## src/rtl/sa_pkg.sv

```systemverilog
`default_nettype none
// ============================================================================
// Module      : sa_pkg
// Description : Shared types, sizes and helpers for the self-attention
//               phase scheduler (sa_sched) and its loop counter.
// Revision    : 1.0 - initial release
// ============================================================================
package sa_pkg;

    // Scheduler phase, also driven out on the phase port
    typedef enum logic [2:0] {
        IDLE  = 3'd0,
        LOAD  = 3'd1,
        QKV   = 3'd2,
        QK    = 3'd3,
        SCL   = 3'd4,
        ACC   = 3'd5,
        DRAIN = 3'd6
    } phase_e;

    localparam int LOAD_LEN = 192;   // X bytes + three weight matrices
    localparam int DIM      = 8;     // MAC lanes / matrix dimension
    localparam int W_BYTES  = 64;    // bytes per 8x8 weight matrix

    // Sequence length clamp: 0 -> 1, above DIM -> DIM
    function automatic logic [3:0] clamp_t(input logic [3:0] t);
        if (t == 4'd0) begin
            return 4'd1;
        end else if (t > 4'(DIM)) begin
            return 4'(DIM);
        end else begin
            return t;
        end
    endfunction

endpackage
`default_nettype wire

```

## src/rtl/sa_sched_if.sv

```systemverilog
`default_nettype none
// ============================================================================
// Module      : sa_sched_if
// Description : Handshake/control bundle of the SA phase scheduler.
//               perf_cyc exists only when SA_SCHED_PERF_EN is defined.
// Revision    : 1.0 - initial release
// ============================================================================
interface sa_sched_if;

    logic        in_valid;
    logic [3:0]  T;
    logic        busy;
    logic [2:0]  phase;
    logic [3:0]  t_len;
    logic        ld_x_en;
    logic        ld_w_en;
    logic [1:0]  ld_sel;
    logic [5:0]  ld_addr;
    logic [1:0]  mat_sel;
    logic [2:0]  row;
    logic [2:0]  kidx;
    logic        acc_clr;
    logic        acc_wr;
    logic        out_valid;
    logic [5:0]  out_idx;
`ifdef SA_SCHED_PERF_EN
    logic [10:0] perf_cyc;
`endif

    // Job source side (drives the load strobe, observes control)
    modport master (
        output in_valid, T,
        input  busy, phase, t_len, ld_x_en, ld_w_en, ld_sel, ld_addr,
               mat_sel, row, kidx, acc_clr, acc_wr, out_valid, out_idx
`ifdef SA_SCHED_PERF_EN
        , input perf_cyc
`endif
    );

    // Scheduler side
    modport slave (
        input  in_valid, T,
        output busy, phase, t_len, ld_x_en, ld_w_en, ld_sel, ld_addr,
               mat_sel, row, kidx, acc_clr, acc_wr, out_valid, out_idx
`ifdef SA_SCHED_PERF_EN
        , output perf_cyc
`endif
    );

endinterface
`default_nettype wire

```

## src/rtl/sa_loop_cnt.sv

```systemverilog
`default_nettype none
// ============================================================================
// Module      : sa_loop_cnt
// Description : Three-level nested counter (outer/mid/inner) with
//               programmable last values, a clearing start pulse and a
//               wrap flag raised on the final count of the nest.
// Revision    : 1.0 - initial release
// ============================================================================
module sa_loop_cnt (
    input  wire logic       clk,
    input  wire logic       rst_n,
    input  wire logic       i_start,
    input  wire logic       i_en,
    input  wire logic [1:0] i_outer_last,
    input  wire logic [2:0] i_mid_last,
    input  wire logic [2:0] i_inner_last,
    output logic      [1:0] o_outer,
    output logic      [2:0] o_mid,
    output logic      [2:0] o_inner,
    output logic            o_wrap
);

    logic [1:0] r_outer;
    logic [2:0] r_mid;
    logic [2:0] r_inner;
    logic       w_inner_end;
    logic       w_mid_end;
    logic       w_outer_end;

    assign w_inner_end = (r_inner == i_inner_last);
    assign w_mid_end   = (r_mid   == i_mid_last);
    assign w_outer_end = (r_outer == i_outer_last);

    assign o_outer = r_outer;
    assign o_mid   = r_mid;
    assign o_inner = r_inner;
    assign o_wrap  = w_inner_end & w_mid_end & w_outer_end;

    // Start clears the nest (and wins over a wrap), otherwise ripple-carry advance
    always_ff @(posedge clk or negedge rst_n) begin
        if (!rst_n) begin
            r_outer <= '0;
            r_mid   <= '0;
            r_inner <= '0;
        end else if (i_start) begin
            r_outer <= '0;
            r_mid   <= '0;
            r_inner <= '0;
        end else if (i_en) begin
            if (!w_inner_end) begin
                r_inner <= r_inner + 3'd1;
            end else begin
                r_inner <= '0;
                if (!w_mid_end) begin
                    r_mid <= r_mid + 3'd1;
                end else begin
                    r_mid <= '0;
                    if (!w_outer_end) begin
                        r_outer <= r_outer + 2'd1;
                    end else begin
                        r_outer <= '0;
                    end
                end
            end
        end
    end

endmodule
`default_nettype wire

```

## src/rtl/sa_sched.sv

```systemverilog
`default_nettype none
// ============================================================================
// Module      : sa_sched
// Description : Phase scheduler for the self-attention datapath. Samples the
//               192-cycle load burst, then sequences QKV, QK^T, ReLU/3 scale,
//               score x V accumulation and the result drain. Control only.
//               Optional: SA_SCHED_PERF_EN adds the perf_cyc counter.
// Revision    : 1.0 - initial release
// ============================================================================
module sa_sched
    import sa_pkg::*;
(
    input  wire logic  clk,
    input  wire logic  rst_n,
    sa_sched_if.slave  bus
);

    localparam logic [1:0] c_load_outer_last = 2'(LOAD_LEN / W_BYTES - 1);
    localparam logic [1:0] c_qkv_outer_last  = 2'd2;
    localparam logic [2:0] c_dim_last        = 3'(DIM - 1);

    phase_e     r_state;
    logic [3:0] r_t_len;

    logic [1:0] w_outer;
    logic [2:0] w_mid;
    logic [2:0] w_inner;
    logic       w_wrap;
    logic       w_start;
    logic       w_busy;
    logic [2:0] w_tm1;
    logic [1:0] w_outer_last;
    logic [2:0] w_mid_last;
    logic [2:0] w_inner_last;

    assign w_busy  = (r_state != IDLE);
    assign w_tm1   = 3'(r_t_len - 4'd1);
    // The counter is held clear in IDLE and restarted at every phase boundary
    assign w_start = (r_state == IDLE) || w_wrap;

    // Loop limits for the counter, chosen by the current phase
    always_comb begin
        w_outer_last = '0;
        w_mid_last   = '0;
        w_inner_last = '0;
        case (r_state)
            LOAD: begin
                w_outer_last = c_load_outer_last;
                w_mid_last   = c_dim_last;
                w_inner_last = c_dim_last;
            end
            QKV: begin
                w_outer_last = c_qkv_outer_last;
                w_mid_last   = w_tm1;
                w_inner_last = c_dim_last;
            end
            QK, DRAIN: begin
                w_mid_last   = w_tm1;
                w_inner_last = c_dim_last;
            end
            SCL: begin
                w_mid_last   = w_tm1;
            end
            ACC: begin
                w_mid_last   = w_tm1;
                w_inner_last = w_tm1;
            end
            default: begin
            end
        endcase
    end

    sa_loop_cnt u_loop_cnt (
        .clk          (clk),
        .rst_n        (rst_n),
        .i_start      (w_start),
        .i_en         (w_busy),
        .i_outer_last (w_outer_last),
        .i_mid_last   (w_mid_last),
        .i_inner_last (w_inner_last),
        .o_outer      (w_outer),
        .o_mid        (w_mid),
        .o_inner      (w_inner),
        .o_wrap       (w_wrap)
    );

    // Phase sequencing; t_len is latched on job start and cleared on return to IDLE
    always_ff @(posedge clk or negedge rst_n) begin
        if (!rst_n) begin
            r_state <= IDLE;
            r_t_len <= '0;
        end else begin
            case (r_state)
                IDLE: begin
                    if (bus.in_valid) begin
                        r_t_len <= clamp_t(bus.T);
                        r_state <= LOAD;
                    end
                end
                LOAD:  if (w_wrap) r_state <= QKV;
                QKV:   if (w_wrap) r_state <= QK;
                QK:    if (w_wrap) r_state <= SCL;
                SCL:   if (w_wrap) r_state <= ACC;
                ACC:   if (w_wrap) r_state <= DRAIN;
                DRAIN: begin
                    if (w_wrap) begin
                        r_state <= IDLE;
                        r_t_len <= '0;
                    end
                end
                default: begin
                    r_state <= IDLE;
                    r_t_len <= '0;
                end
            endcase
        end
    end

    logic       w_ld_x_en;
    logic       w_ld_w_en;
    logic [1:0] w_ld_sel;
    logic [5:0] w_ld_addr;
    logic [1:0] w_mat_sel;
    logic [2:0] w_row;
    logic [2:0] w_kidx;
    logic       w_acc_clr;
    logic       w_acc_wr;
    logic       w_out_valid;
    logic [5:0] w_out_idx;

    // Moore decode of the datapath controls from state and counter registers
    always_comb begin
        w_ld_x_en   = 1'b0;
        w_ld_w_en   = 1'b0;
        w_ld_sel    = '0;
        w_ld_addr   = '0;
        w_mat_sel   = '0;
        w_row       = '0;
        w_kidx      = '0;
        w_acc_clr   = 1'b0;
        w_acc_wr    = 1'b0;
        w_out_valid = 1'b0;
        w_out_idx   = '0;
        case (r_state)
            LOAD: begin
                w_ld_w_en = 1'b1;
                w_ld_sel  = w_outer;
                w_ld_addr = {w_mid, w_inner};
                w_ld_x_en = ({w_outer, w_mid, w_inner} < {1'b0, r_t_len, 3'b000});
            end
            QKV, QK: begin
                w_mat_sel = (r_state == QKV) ? w_outer : 2'd0;
                w_row     = w_mid;
                w_kidx    = w_inner;
                w_acc_clr = (w_inner == 3'd0);
                w_acc_wr  = (w_inner == c_dim_last);
            end
            SCL: begin
                w_row    = w_mid;
                w_acc_wr = 1'b1;
            end
            ACC: begin
                w_row     = w_mid;
                w_kidx    = w_inner;
                w_acc_clr = (w_inner == 3'd0);
                w_acc_wr  = (w_inner == w_tm1);
            end
            DRAIN: begin
                w_out_valid = 1'b1;
                w_out_idx   = {w_mid, w_inner};
            end
            default: begin
            end
        endcase
    end

    assign bus.busy      = w_busy;
    assign bus.phase     = r_state;
    assign bus.t_len     = r_t_len;
    assign bus.ld_x_en   = w_ld_x_en;
    assign bus.ld_w_en   = w_ld_w_en;
    assign bus.ld_sel    = w_ld_sel;
    assign bus.ld_addr   = w_ld_addr;
    assign bus.mat_sel   = w_mat_sel;
    assign bus.row       = w_row;
    assign bus.kidx      = w_kidx;
    assign bus.acc_clr   = w_acc_clr;
    assign bus.acc_wr    = w_acc_wr;
    assign bus.out_valid = w_out_valid;
    assign bus.out_idx   = w_out_idx;

`ifdef SA_SCHED_PERF_EN
    logic [10:0] r_perf_cyc;

    // Compute-phase cycle count: cleared on job start, held after DRAIN
    always_ff @(posedge clk or negedge rst_n) begin
        if (!rst_n) begin
            r_perf_cyc <= '0;
        end else if ((r_state == IDLE) && bus.in_valid) begin
            r_perf_cyc <= '0;
        end else if (r_state >= QKV && r_state <= DRAIN) begin
            r_perf_cyc <= r_perf_cyc + 11'd1;
        end
    end

    assign bus.perf_cyc = r_perf_cyc;
`endif

endmodule
`default_nettype wire

```

## src/flat_wrapper.sv

```systemverilog
// flat-port wrapper written by rule: the top's interface ports become plain ports
module sa_sched_flat import sa_pkg::*;
  (clk, rst_n, bus_in_valid, bus_T, bus_busy, bus_phase, bus_t_len, bus_ld_x_en, bus_ld_w_en, bus_ld_sel, bus_ld_addr, bus_mat_sel, bus_row, bus_kidx, bus_acc_clr, bus_acc_wr, bus_out_valid, bus_out_idx);
  sa_sched_if bus_i ();
  input  wire logic clk;
  input  wire logic rst_n;
  input wire logic [$bits(bus_i.in_valid)-1:0] bus_in_valid;
  input wire logic [$bits(bus_i.T)-1:0] bus_T;
  output wire logic [$bits(bus_i.busy)-1:0] bus_busy;
  output wire logic [$bits(bus_i.phase)-1:0] bus_phase;
  output wire logic [$bits(bus_i.t_len)-1:0] bus_t_len;
  output wire logic [$bits(bus_i.ld_x_en)-1:0] bus_ld_x_en;
  output wire logic [$bits(bus_i.ld_w_en)-1:0] bus_ld_w_en;
  output wire logic [$bits(bus_i.ld_sel)-1:0] bus_ld_sel;
  output wire logic [$bits(bus_i.ld_addr)-1:0] bus_ld_addr;
  output wire logic [$bits(bus_i.mat_sel)-1:0] bus_mat_sel;
  output wire logic [$bits(bus_i.row)-1:0] bus_row;
  output wire logic [$bits(bus_i.kidx)-1:0] bus_kidx;
  output wire logic [$bits(bus_i.acc_clr)-1:0] bus_acc_clr;
  output wire logic [$bits(bus_i.acc_wr)-1:0] bus_acc_wr;
  output wire logic [$bits(bus_i.out_valid)-1:0] bus_out_valid;
  output wire logic [$bits(bus_i.out_idx)-1:0] bus_out_idx;
  assign bus_i.in_valid = bus_in_valid;
  assign bus_i.T = bus_T;
  assign bus_busy = bus_i.busy;
  assign bus_phase = bus_i.phase;
  assign bus_t_len = bus_i.t_len;
  assign bus_ld_x_en = bus_i.ld_x_en;
  assign bus_ld_w_en = bus_i.ld_w_en;
  assign bus_ld_sel = bus_i.ld_sel;
  assign bus_ld_addr = bus_i.ld_addr;
  assign bus_mat_sel = bus_i.mat_sel;
  assign bus_row = bus_i.row;
  assign bus_kidx = bus_i.kidx;
  assign bus_acc_clr = bus_i.acc_clr;
  assign bus_acc_wr = bus_i.acc_wr;
  assign bus_out_valid = bus_i.out_valid;
  assign bus_out_idx = bus_i.out_idx;
  sa_sched u_core (.clk(clk), .rst_n(rst_n), .bus(bus_i));
endmodule
```

## config.mk

```make
export PLATFORM = ihp-sg13g2
export DESIGN_NAME = sa_sched_flat
export DESIGN_NICKNAME = d
export VERILOG_FILES = /design/src/rtl/sa_pkg.sv /design/src/rtl/sa_sched_if.sv /design/src/rtl/sa_loop_cnt.sv /design/src/rtl/sa_sched.sv /design/src/flat_wrapper.sv
export SDC_FILE = /design/constraint.sdc
export NUM_CORES = 1
export LEC_CHECK = 0
export BUFFER_PORTS_ARGS = -buffer_cell sg13g2_buf_4
export CAP_MARGIN = 20
export CORE_MARGIN = 30
export CORE_UTILIZATION = 35
export CTS_CLUSTER_SIZE = 6
export DETAILED_ROUTE_END_ITERATION = 16
export PLACE_DENSITY = 0.67
export SLEW_MARGIN = 20
export SYNTH_ARGS = -nofsm -noshare
export SYNTH_HDL_FRONTEND = slang
export SYNTH_SLANG_ARGS = --single-unit
```

## constraint.sdc

```tcl
create_clock -name clk -period 3.71 [get_ports clk]
set_input_delay 0.742 -clock clk [delete_from_list [all_inputs] [get_ports clk]]
set_output_delay 0.742 -clock clk [all_outputs]
set_load 0.02 [all_outputs]
```

==> flow_metrics.env, run 1 <==
export IMPL_slew_violations=0
export IMPL_max_cap_violations=0
export IMPL_die_w_um=146.1
export IMPL_grt_max_degree=9
export IMPL_layout_nets=245
export IMPL_max_slew_margin_pct=84.38
export IMPL_htree_levels=2
export IMPL_cts_made_buffers=5
export IMPL_cts_buffer_depth=2
export IMPL_hold_violations=0
export IMPL_fin_tns_setup_ns=0
export IMPL_ios=42
export IMPL_drtAntennaViolNets=0
export IMPL_finalWirelength_mm=6.554
export IMPL_path_class="register to primary output"
export IMPL_start_util_pct=36.54
export IMPL_clk_latency_ns=0.18
export IMPL_fp_dieArea_mm2=0.02135
export IMPL_die_h_um=146.1
export IMPL_ff2ff_setup_slack_ns=1.67
export IMPL_wl_metal3_mm=3.215
export IMPL_ys_warn_count=1
export IMPL_clk_pin_slew_worst_paths_ns=0.04
export IMPL_firstDrtPassIters=4
export IMPL_layout_common_cells="buf_4, o21ai_1, nor2_1"
export IMPL_min_path_type="register to register"
export IMPL_setup_violations=0
export IMPL_synth_compound_area_share_pct=16.35
export IMPL_fin_area_mm2=0.003086
export IMPL_fp_row_count=22
export IMPL_r2r_start="u_core.bus.phase[1]$_DFFE_PN0P_"
export IMPL_drv_fanout=0
export IMPL_critPathSlowestCell="dfrbpq_1"
export IMPL_vias_per_cell=6.211
export IMPL_synthCells=188
export IMPL_placed_cell_area_mm2=0.003008
export IMPL_dr_wl_metal4_um=112
export IMPL_wire_per_inst_um=27.65
export IMPL_ys_types=33
export IMPL_wl_metal2_mm=3.226
export IMPL_grt_pass1_wl_mm=9.914
export IMPL_io_buffer_count=41
export IMPL_coreArea_mm2=0.007105
export IMPL_drt_iter0_markers=73
export IMPL_post_route_period_util_pct=61.72
export IMPL_taps=0
export IMPL_dp_hpwl_mm=5.420
export IMPL_synth_area_mux_share_pct=2.097
export IMPL_arrival_ns=1.55
export IMPL_postCtsHoldBufs=0
export IMPL_setup_worst_path_end_class="primary output"
export IMPL_cts_resized=0
export IMPL_syn_to_final_growth_pct=18.87
export IMPL_ys_seq_area_share_pct=28.30
export IMPL_synth_comb_area_leader="simple AND/OR/NAND/NOR gates"
export IMPL_clock_skew_ns=0.005815
export IMPL_cp_max_fo=8
export IMPL_cpLargestDelayFamily="compound AO/OA/AOI/OAI gates"
export IMPL_worst_pin_slew_ns=0.3916
export IMPL_globalRouteOverflowTotal=0
export IMPL_cts_tree="built"
export IMPL_syn_area_mm2=0.002596
export IMPL_gp_congestion=0.5432
export IMPL_grt_pass1_vias=1427
export IMPL_cts_root_buf="buf_4"
export IMPL_synth_xor_xnor_area_share_pct=6.709
export IMPL_drc=0
export IMPL_antenna_cells=0
export IMPL_cts_sinks=15
export IMPL_drive_above_1_share_pct=23.21
export IMPL_max_stage_delay_ns=0.25
export IMPL_synth_seq_cells=15
export IMPL_p_per_area_mw_per_mm2=205.8
export IMPL_period_minus_slack_ns=2.290
export IMPL_synth_ff_type="dfrbpq_1"
export IMPL_dr_total_vias=1472
export IMPL_mostFrequentLayoutCell="buf_4"
export IMPL_ir_drop_v=0.002324
export IMPL_cts_setup_buffers=0
export IMPL_critPathRequiredTime_ns=2.97
export IMPL_cp_cell_sequence="nand2b_1, o21ai_1, and2_1, a21oi_1, o21ai_1, a22oi_1, o21ai_1, buf_4"
export IMPL_synthSimpleGateAreaFrac_pct=32.71
export IMPL_status="finished, final reports clean"
export IMPL_antenna_found_initial=0
export IMPL_cpMostUsedCell="o21ai_1"
export IMPL_finish_utilization_pct=43.44
export IMPL_crit_start="u_core.bus.phase[0]$_DFFE_PN0P_"
export IMPL_rsz0062_at_grt="no"
export IMPL_fmax_ghz=0.4367
export IMPL_p_leak_nw=263.7
export IMPL_hold_start="u_core.u_loop_cnt.o_outer[1]$_DFFE_PN0P_"
export IMPL_grt_usage_pct=4.092
export IMPL_synth_nets=195
export IMPL_path_buf_inv=1
export IMPL_avgSynthCellArea_um2=13.81
export IMPL_cp_start_kind="register"
[layer usage]
| layer | GRT usage, % | share of wire, % |
|---|---|---|
| Metal4 | 0 | 1.7 |
| Metal2 | 9.528 | 49 |
| Metal5 | 0 | 0 |
| Metal3 | 7.086 | 49 |
[final timing paths]
check / depth (start not counted) / endpoint
worst max-delay path: 8 / bus_acc_wr
worst min-delay path: 2 / u_core.u_loop_cnt.o_outer[1]$_DFFE_PN0P_
worst max register to register: 9 / u_core.bus.t_len[2]$_DFFE_PN0P_
worst min register to register: 2 / u_core.u_loop_cnt.o_outer[1]$_DFFE_PN0P_
max in group asynchronous: 2 / u_core.u_loop_cnt.o_inner[0]$_DFF_PN0_
min in group asynchronous: 1 / u_core.u_loop_cnt.o_mid[1]$_DFFE_PN0P_
[synthesized netlist by cell type, types with 3 or more instances]
library cell	number	area, um^2
a21o_1	4	50.80
a21oi_1	13	117.9
a221oi_1	3	43.55
a22oi_1	4	43.39
and2_1	10	90.72
buf_1	3	21.77
buf_8	7	165.1
dfrbpq_1	15	734.8
inv_1	11	59.88
mux2_1	3	54.43
nand2_1	10	72.58
nand2b_1	4	36.29
nand3_1	7	63.50
nand4_1	5	54.43
nor2_1	17	123.4
nor2b_1	4	36.29
nor3_1	16	145.2
nor4_1	3	32.66
o21ai_1	17	154.2
or4_1	3	43.55
xnor2_1	9	130.6
xor2_1	3	43.55
[worst reg2reg max path, stage by stage (launching register included)]
cell	delay, ns
dfrbpq_1	0.23
buf_1	0.16
buf_1	0.16
nor3_2	0.26
a221oi_1	0.10
xnor2_1	0.13
nor3_2	0.11
nand4_1	0.38
a21oi_2	0.21
mux2_1	0.19
[logic make-up after synthesis]
logic type / after synthesis
simple gates: 91
compound gates: 42
flops: 15
buf+inv: 25
mux: 3
xor+xnor: 12
[stage by stage]
stage                     total power (W)  instances  setup WS [ns]  hold WS [ns]
after floorplan                 0.0004648        188          1.696        0.3046
after global placement          0.0005481        231          1.613        0.3346
after detailed placement        0.0005502        231          1.616        0.3341
after CTS                       0.0006411        237          1.403        0.3462
after global routing            0.0006710        237          1.272        0.3575
final                           0.0006352        237          1.420        0.3449
[registers in the layout, indices dropped and copies added (netlist names)]
register / cells
u_core.u_loop_cnt.o_outer: 2
u_core.u_loop_cnt.o_inner: 3
u_core.bus.phase: 3
u_core.bus.t_len: 4
u_core.u_loop_cnt.o_mid: 3
[power by group]
group	switching [W]	internal, W	total [W]
combinational	0.000137	0.000108	0.000245
clock	0.0000390	0.0000501	0.0000893
sequential	0.0000298	0.000271	0.000301
total	0.000206	0.000429	0.000635
[cell type report]
cell class | instances | area (um^2)
clock buffer | 5 | 72.58
multi-input combinational | 148 | 1502
timing repair buffer | 56 | 704.0
clock inverter | 1 | 5.443
fill | 481 | 4019
inverter | 12 | 67.13
sequential | 15 | 734.8
(Power assumes the default switching activity.)
==> run 2, diff against run 1 <==
==> constraint.sdc (replaced) <==
create_clock -name clk -period 2.37 [get_ports clk]
set_input_delay 0.474 -clock clk [delete_from_list [all_inputs] [get_ports clk]]
set_output_delay 0.474 -clock clk [all_outputs]
set_load 0.02 [all_outputs]
==> run 2 against run 1 <==
Compared with the run above: design area is essentially flat; utilization is essentially flat; sequential share of layout area hardly changed; via count down 2.2%; largest power group unchanged; count of clock-buffer cells in the layout did not move; combinational power is 56% higher; total power rose by 58%; clock power increased by 61%.
==> flow_metrics.env, run 2 (synthesis results as in run 1) <==
export IMPL_critPathRequiredTime_ns=1.90
export IMPL_fp_dieArea_mm2=0.02135
export IMPL_clock_skew_ns=0.008142
export IMPL_dr_total_vias=1440
export IMPL_cts_sinks=15
export IMPL_grt_max_degree=9
export IMPL_finalWirelength_mm=6.590
export IMPL_coreArea_mm2=0.007105
export IMPL_drc=0
export IMPL_drive_above_1_share_pct=23.63
export IMPL_grt_pass1_wl_mm=10.01
export IMPL_drtAntennaViolNets=0
export IMPL_fin_area_mm2=0.003088
export IMPL_hold_violations=0
export IMPL_cp_cell_sequence="buf_2, nand2b_1, o21ai_1, and2_1, a21oi_1, o21ai_1, a22oi_1, o21ai_1, buf_4"
export IMPL_taps=0
export IMPL_layout_common_cells="buf_4, o21ai_1, nor2_1"
export IMPL_max_stage_delay_ns=0.28
export IMPL_setup_violations=0
export IMPL_wl_metal2_mm=3.245
export IMPL_globalRouteOverflowTotal=0
export IMPL_cts_setup_buffers=0
export IMPL_min_path_type="register to register"
export IMPL_rsz0062_at_grt="no"
export IMPL_cts_buffer_depth=2
export IMPL_slew_violations=0
export IMPL_start_util_pct=36.54
export IMPL_worst_pin_slew_ns=0.2647
export IMPL_placed_cell_area_mm2=0.003010
export IMPL_max_slew_margin_pct=89.44
export IMPL_firstDrtPassIters=4
export IMPL_worst_r2r_path_depth=10
export IMPL_cts_made_buffers=5
export IMPL_io_buffer_count=41
export IMPL_max_cap_violations=0
export IMPL_largest_reg_flops=4
export IMPL_period_minus_slack_ns=2.118
export IMPL_gp_congestion=0.5542
export IMPL_cp_max_fo=8
export IMPL_vias_per_cell=6.076
export IMPL_post_route_period_util_pct=89.37
export IMPL_cpLargestDelayFamily="compound AO/OA/AOI/OAI gates"
export IMPL_dr_wl_metal4_um=110
export IMPL_p_per_area_mw_per_mm2=324.2
export IMPL_r2r_start="u_core.bus.phase[0]$_DFFE_PN0P_"
export IMPL_r2r_end="u_core.bus.t_len[2]$_DFFE_PN0P_"
export IMPL_drv_fanout=0
export IMPL_postCtsHoldBufs=0
export IMPL_p_leak_nw=266.1
export IMPL_antenna_cells=0
export IMPL_setup_worst_path_end_class="primary output"
export IMPL_cp_start_kind="register"
export IMPL_wl_metal3_mm=3.233
export IMPL_syn_to_final_growth_pct=18.94
export IMPL_die_w_um=146.1
export IMPL_status="finished, final reports clean"
export IMPL_dp_hpwl_mm=5.478
export IMPL_cp_endpoint="bus_acc_wr"
export IMPL_hold_ws_ns=0.3432
export IMPL_fmax_ghz=0.4722
export IMPL_cts_resized=0
export IMPL_fp_row_count=22
export IMPL_clk_latency_ns=0.19
export IMPL_clk_pin_slew_worst_paths_ns=0.04
export IMPL_antenna_found_initial=0
export IMPL_layout_nets=245
export IMPL_die_h_um=146.1
export IMPL_wire_per_inst_um=27.81
export IMPL_stdcell_count=237
export IMPL_ios=42
export IMPL_mostFrequentLayoutCell="buf_4"
export IMPL_critical_path_depth=9
export IMPL_cts_root_buf="buf_4"
export IMPL_htree_levels=2
export IMPL_cpMostUsedCell="o21ai_1"
export IMPL_crit_start="u_core.bus.phase[0]$_DFFE_PN0P_"
export IMPL_path_class="register to primary output"
export IMPL_cts_tree="built"
export IMPL_drt_iter0_markers=82
export IMPL_critPathSlowestCell="dfrbpq_1"
export IMPL_ir_drop_v=0.001506
export IMPL_grt_pass1_vias=1484
export IMPL_path_buf_inv=2
export IMPL_fin_tns_setup_ns=0
export IMPL_ff2ff_setup_slack_ns=0.54
export IMPL_place_inst=231
export IMPL_arrival_ns=1.64
export IMPL_grt_usage_pct=4.211
==> run 2: layout make-up <==
type                            instances  area, um^2
Clock buffer                            5       72.58
Inverter                               12       67.13
Sequential cell                        15       734.8
Clock inverter                          1       5.443
Multi-Input combinational cell        148        1502
Timing Repair Buffer                   56       705.8
Fill cell                             461        4017
==> run 2: layer usage <==
metal / up-vias / track usage, % / part of all wire, %
Metal1: 764 / - / -
Metal3: 21 / 7.461 / 49
Metal5: - / 0 / 0
Metal2: 655 / 9.590 / 49
Metal4: 0 / 0 / 1.7
==> run 2: worst min path at each step <==
stage                                        startpoint                                  endpoint  slack [ns]  cells past startpoint
3_3_place_gp   u_core.u_loop_cnt.o_outer[1]$_DFFE_PN0P_  u_core.u_loop_cnt.o_outer[1]$_DFFE_PN0P_        0.33                      2
3_5_place_dp   u_core.u_loop_cnt.o_outer[1]$_DFFE_PN0P_  u_core.u_loop_cnt.o_outer[1]$_DFFE_PN0P_        0.33                      2
5_1_grt          u_core.u_loop_cnt.o_inner[0]$_DFF_PN0_    u_core.u_loop_cnt.o_inner[0]$_DFF_PN0_        0.37                      1
4_1_cts        u_core.u_loop_cnt.o_outer[1]$_DFFE_PN0P_  u_core.u_loop_cnt.o_outer[1]$_DFFE_PN0P_        0.35                      2
2_1_floorplan    u_core.u_loop_cnt.o_inner[0]$_DFF_PN0_    u_core.u_loop_cnt.o_inner[0]$_DFF_PN0_        0.30                      1
6_report                u_core.bus.t_len[3]$_DFFE_PN0P_           u_core.bus.t_len[3]$_DFFE_PN0P_        0.34                      2
==> run 2: worst register-to-register path: cells and delay by family, from the launching register on <==
| family | cells | stage delay [ns] |
|---|---|---|
| buffers and inverters | 3 | 0.51 |
| XOR/XNOR | 1 | 0.10 |
| AO/OA/AOI/OAI | 2 | 0.26 |
| AND/OR/NAND/NOR | 3 | 0.38 |
| multiplexers | 1 | 0.18 |
| flip-flops | 1 | 0.28 |
==> run 2: report_power, final <==
part / total, W / internal (W) / switching (W)
clock: 0.000144 / 0.0000786 / 0.0000656
sequential: 0.000473 / 0.000424 / 0.0000492
combinational: 0.000383 / 0.000169 / 0.000214
==> run 2: metrics by stage <==
| step | worst slack [ns] | total power [W] | utilization [%] |
|---|---|---|---|
| 2_1_floorplan | 0.6242 | 0.0007276 | - |
| 3_3_place_gp | 0.5490 | 0.0008532 | 42.36 |
| 3_5_place_dp | 0.4755 | 0.0008606 | 42.36 |
| 4_1_cts | 0.2606 | 0.001010 | 43.46 |
| 5_1_grt | 0.1225 | 0.001061 | 43.46 |
| 6_report | 0.2520 | 0.001001 | 43.46 |
==> run 3, diff against run 2 <==
--- a/config.mk
+++ b/config.mk
@@ -5,7 +5,7 @@
 export SDC_FILE = /design/constraint.sdc
 export NUM_CORES = 1
 export LEC_CHECK = 0
-export BUFFER_PORTS_ARGS = -buffer_cell sg13g2_buf_4
+export BUFFER_PORTS_ARGS = -buffer_cell sg13g2_buf_2
 export CAP_MARGIN = 20
 export CORE_MARGIN = 30
 export CORE_UTILIZATION = 35
@@ -16,3 +16,4 @@
 export SYNTH_ARGS = -nofsm -noshare
 export SYNTH_HDL_FRONTEND = slang
 export SYNTH_SLANG_ARGS = --single-unit
+export TNS_END_PERCENT = 20
==> run 3 against run 2 <==
Compared with the run above: via count is 1.9% higher; sequential cell count stayed put; first-iteration DRC count is 17% lower; worst hold slack better by 0.00065 ns; utilization is 3.2 points lower; sequential share of layout area is 1.9 points higher; largest power group unchanged; maximum frequency is 5.4% higher; critical path type unchanged; global-route usage is 0.074 points lower.
==> flow_metrics.env, run 3 (synthesis results as in run 1) <==
export IMPL_status="finished, final reports clean"
export IMPL_finalWirelength_mm=6.632
export IMPL_cts_setup_buffers=0
export IMPL_layout_common_cells="buf_2, o21ai_1, nor2_1"
export IMPL_coreArea_mm2=0.007105
export IMPL_layout_nets=245
export IMPL_postCtsHoldBufs=0
export IMPL_largest_reg_flops=4
export IMPL_gp_congestion=0.5495
export IMPL_cts_sinks=15
export IMPL_setup_violations=0
export IMPL_drc=0
export IMPL_dp_hpwl_mm=5.476
export IMPL_clock_skew_ns=0.006086
export IMPL_firstDrtPassIters=4
export IMPL_hold_start="u_core.u_loop_cnt.o_outer[1]$_DFFE_PN0P_"
export IMPL_vias_per_cell=6.194
export IMPL_mostFrequentLayoutCell="buf_2"
export IMPL_crit_start="u_core.bus.phase[1]$_DFFE_PN0P_"
export IMPL_fin_area_mm2=0.002863
export IMPL_grt_usage_pct=4.138
export IMPL_p_leak_nw=268.6
export IMPL_antenna_found_initial=0
export IMPL_htree_levels=2
export IMPL_cp_max_fo=8
export IMPL_rsz0062_at_grt="no"
export IMPL_drive_above_1_share_pct=23.21
export IMPL_die_h_um=146.1
export IMPL_wire_per_inst_um=27.98
export IMPL_setup_worst_path_end_class="primary output"
export IMPL_max_slew_margin_pct=89.69
export IMPL_fmax_ghz=0.4975
export IMPL_cts_tree="built"
export IMPL_critPathRequiredTime_ns=1.90
export IMPL_antenna_cells=0
export IMPL_syn_to_final_growth_pct=10.27
export IMPL_globalRouteOverflowTotal=0
export IMPL_ir_drop_v=0.002169
export IMPL_cts_buffer_depth=2
export IMPL_min_path_type="register to register"
export IMPL_r2r_start="u_core.bus.phase[0]$_DFFE_PN0P_"
export IMPL_taps=0
export IMPL_start_util_pct=36.54
export IMPL_hold_violations=0
export IMPL_placed_cell_area_mm2=0.002785
export IMPL_path_class="register to primary output"
export IMPL_grt_pass1_wl_mm=9.856
export IMPL_arrival_ns=1.54
export IMPL_drv_fanout=0
export IMPL_slew_violations=0
export IMPL_worst_pin_slew_ns=0.2585
export IMPL_p_per_area_mw_per_mm2=338.0
export IMPL_io_buffer_count=41
export IMPL_cts_made_buffers=5
export IMPL_cp_start_kind="register"
export IMPL_fp_row_count=22
export IMPL_drtAntennaViolNets=0
export IMPL_grt_pass1_vias=1521
export IMPL_period_minus_slack_ns=2.010
export IMPL_dr_total_vias=1468
export IMPL_clk_pin_slew_worst_paths_ns=0.04
export IMPL_fp_dieArea_mm2=0.02135
export IMPL_ios=42
export IMPL_die_w_um=146.1
export IMPL_cts_root_buf="buf_4"
export IMPL_drt_iter0_markers=68
export IMPL_fin_tns_setup_ns=0
export IMPL_clk_latency_ns=0.19
export IMPL_post_route_period_util_pct=84.82
export IMPL_cts_resized=0
export IMPL_grt_max_degree=9
export IMPL_max_cap_violations=0
[run 3: cell types whose count changed in the layout (fill, tap and decap cells not counted)]
cell	delta
buf_4	-41
buf_2	+40
buf_1	+1
[run 3: critical path, stage by stage (launching register included)]
cell and delay [ns]:
dfrbpq_1 0.24, buf_1 0.19, nand2b_1 0.17, o21ai_1 0.11, and2_1 0.16, a21oi_1 0.07, o21ai_1 0.09, a22oi_1 0.09
o21ai_1 0.11, buf_2 0.12
[run 3: through the flow]
step	instances	hold WS [ns]	worst slack [ns]	utilization, %	total power, W
2_1_floorplan	188	0.3046	0.6242	-	0.0007276
3_3_place_gp	231	0.3328	0.6170	39.20	0.0008241
3_5_place_dp	231	0.3382	0.5597	39.20	0.0008299
4_1_cts	237	0.3497	0.3359	40.30	0.0009739
5_1_grt	237	0.3662	0.2100	40.30	0.001017
6_report	237	0.3439	0.3597	40.30	0.0009678
[run 3: where the power goes]
group          switching (W)  internal (W)  total [W]
clock              0.0000634     0.0000785   0.000142
sequential         0.0000442      0.000424   0.000468
combinational       0.000218      0.000139   0.000357
[run 3: final timing paths]
kind | endpoint | slack (ns) | cells past startpoint
worst max register to register | u_core.bus.t_len[1]$_DFFE_PN0P_ | 0.57 | 9
worst min register to register | u_core.u_loop_cnt.o_outer[1]$_DFFE_PN0P_ | 0.34 | 2
worst max-delay path | bus_acc_wr | 0.36 | 9
min in group asynchronous | u_core.bus.phase[1]$_DFFE_PN0P_ | 0.55 | 1
max in group asynchronous | u_core.u_loop_cnt.o_mid[2]$_DFFE_PN0P_ | 1.52 | 2
worst min-delay path | u_core.u_loop_cnt.o_outer[1]$_DFFE_PN0P_ | 0.34 | 2
[run 3: final cells by class]
type	count	area, um^2
Clock buffer	5	72.58
Clock inverter	1	5.443
Fill cell	497	4242
Inverter	12	67.13
Multi-Input combinational cell	148	1502
Sequential cell	15	734.8
Timing Repair Buffer	56	480.8
[run 3: per-layer routing]
| layer | up-vias | wire length, um | part of all wire [%] | GRT usage [%] |
|---|---|---|---|---|
| Metal1 | 766 | - | - | - |
| Metal2 | 682 | 3209 | 48 | 8.985 |
| Metal3 | 20 | 3354 | 51 | 7.673 |
| Metal4 | 0 | 68 | 1.0 | 0 |
| Metal5 | - | 0 | 0 | 0 |
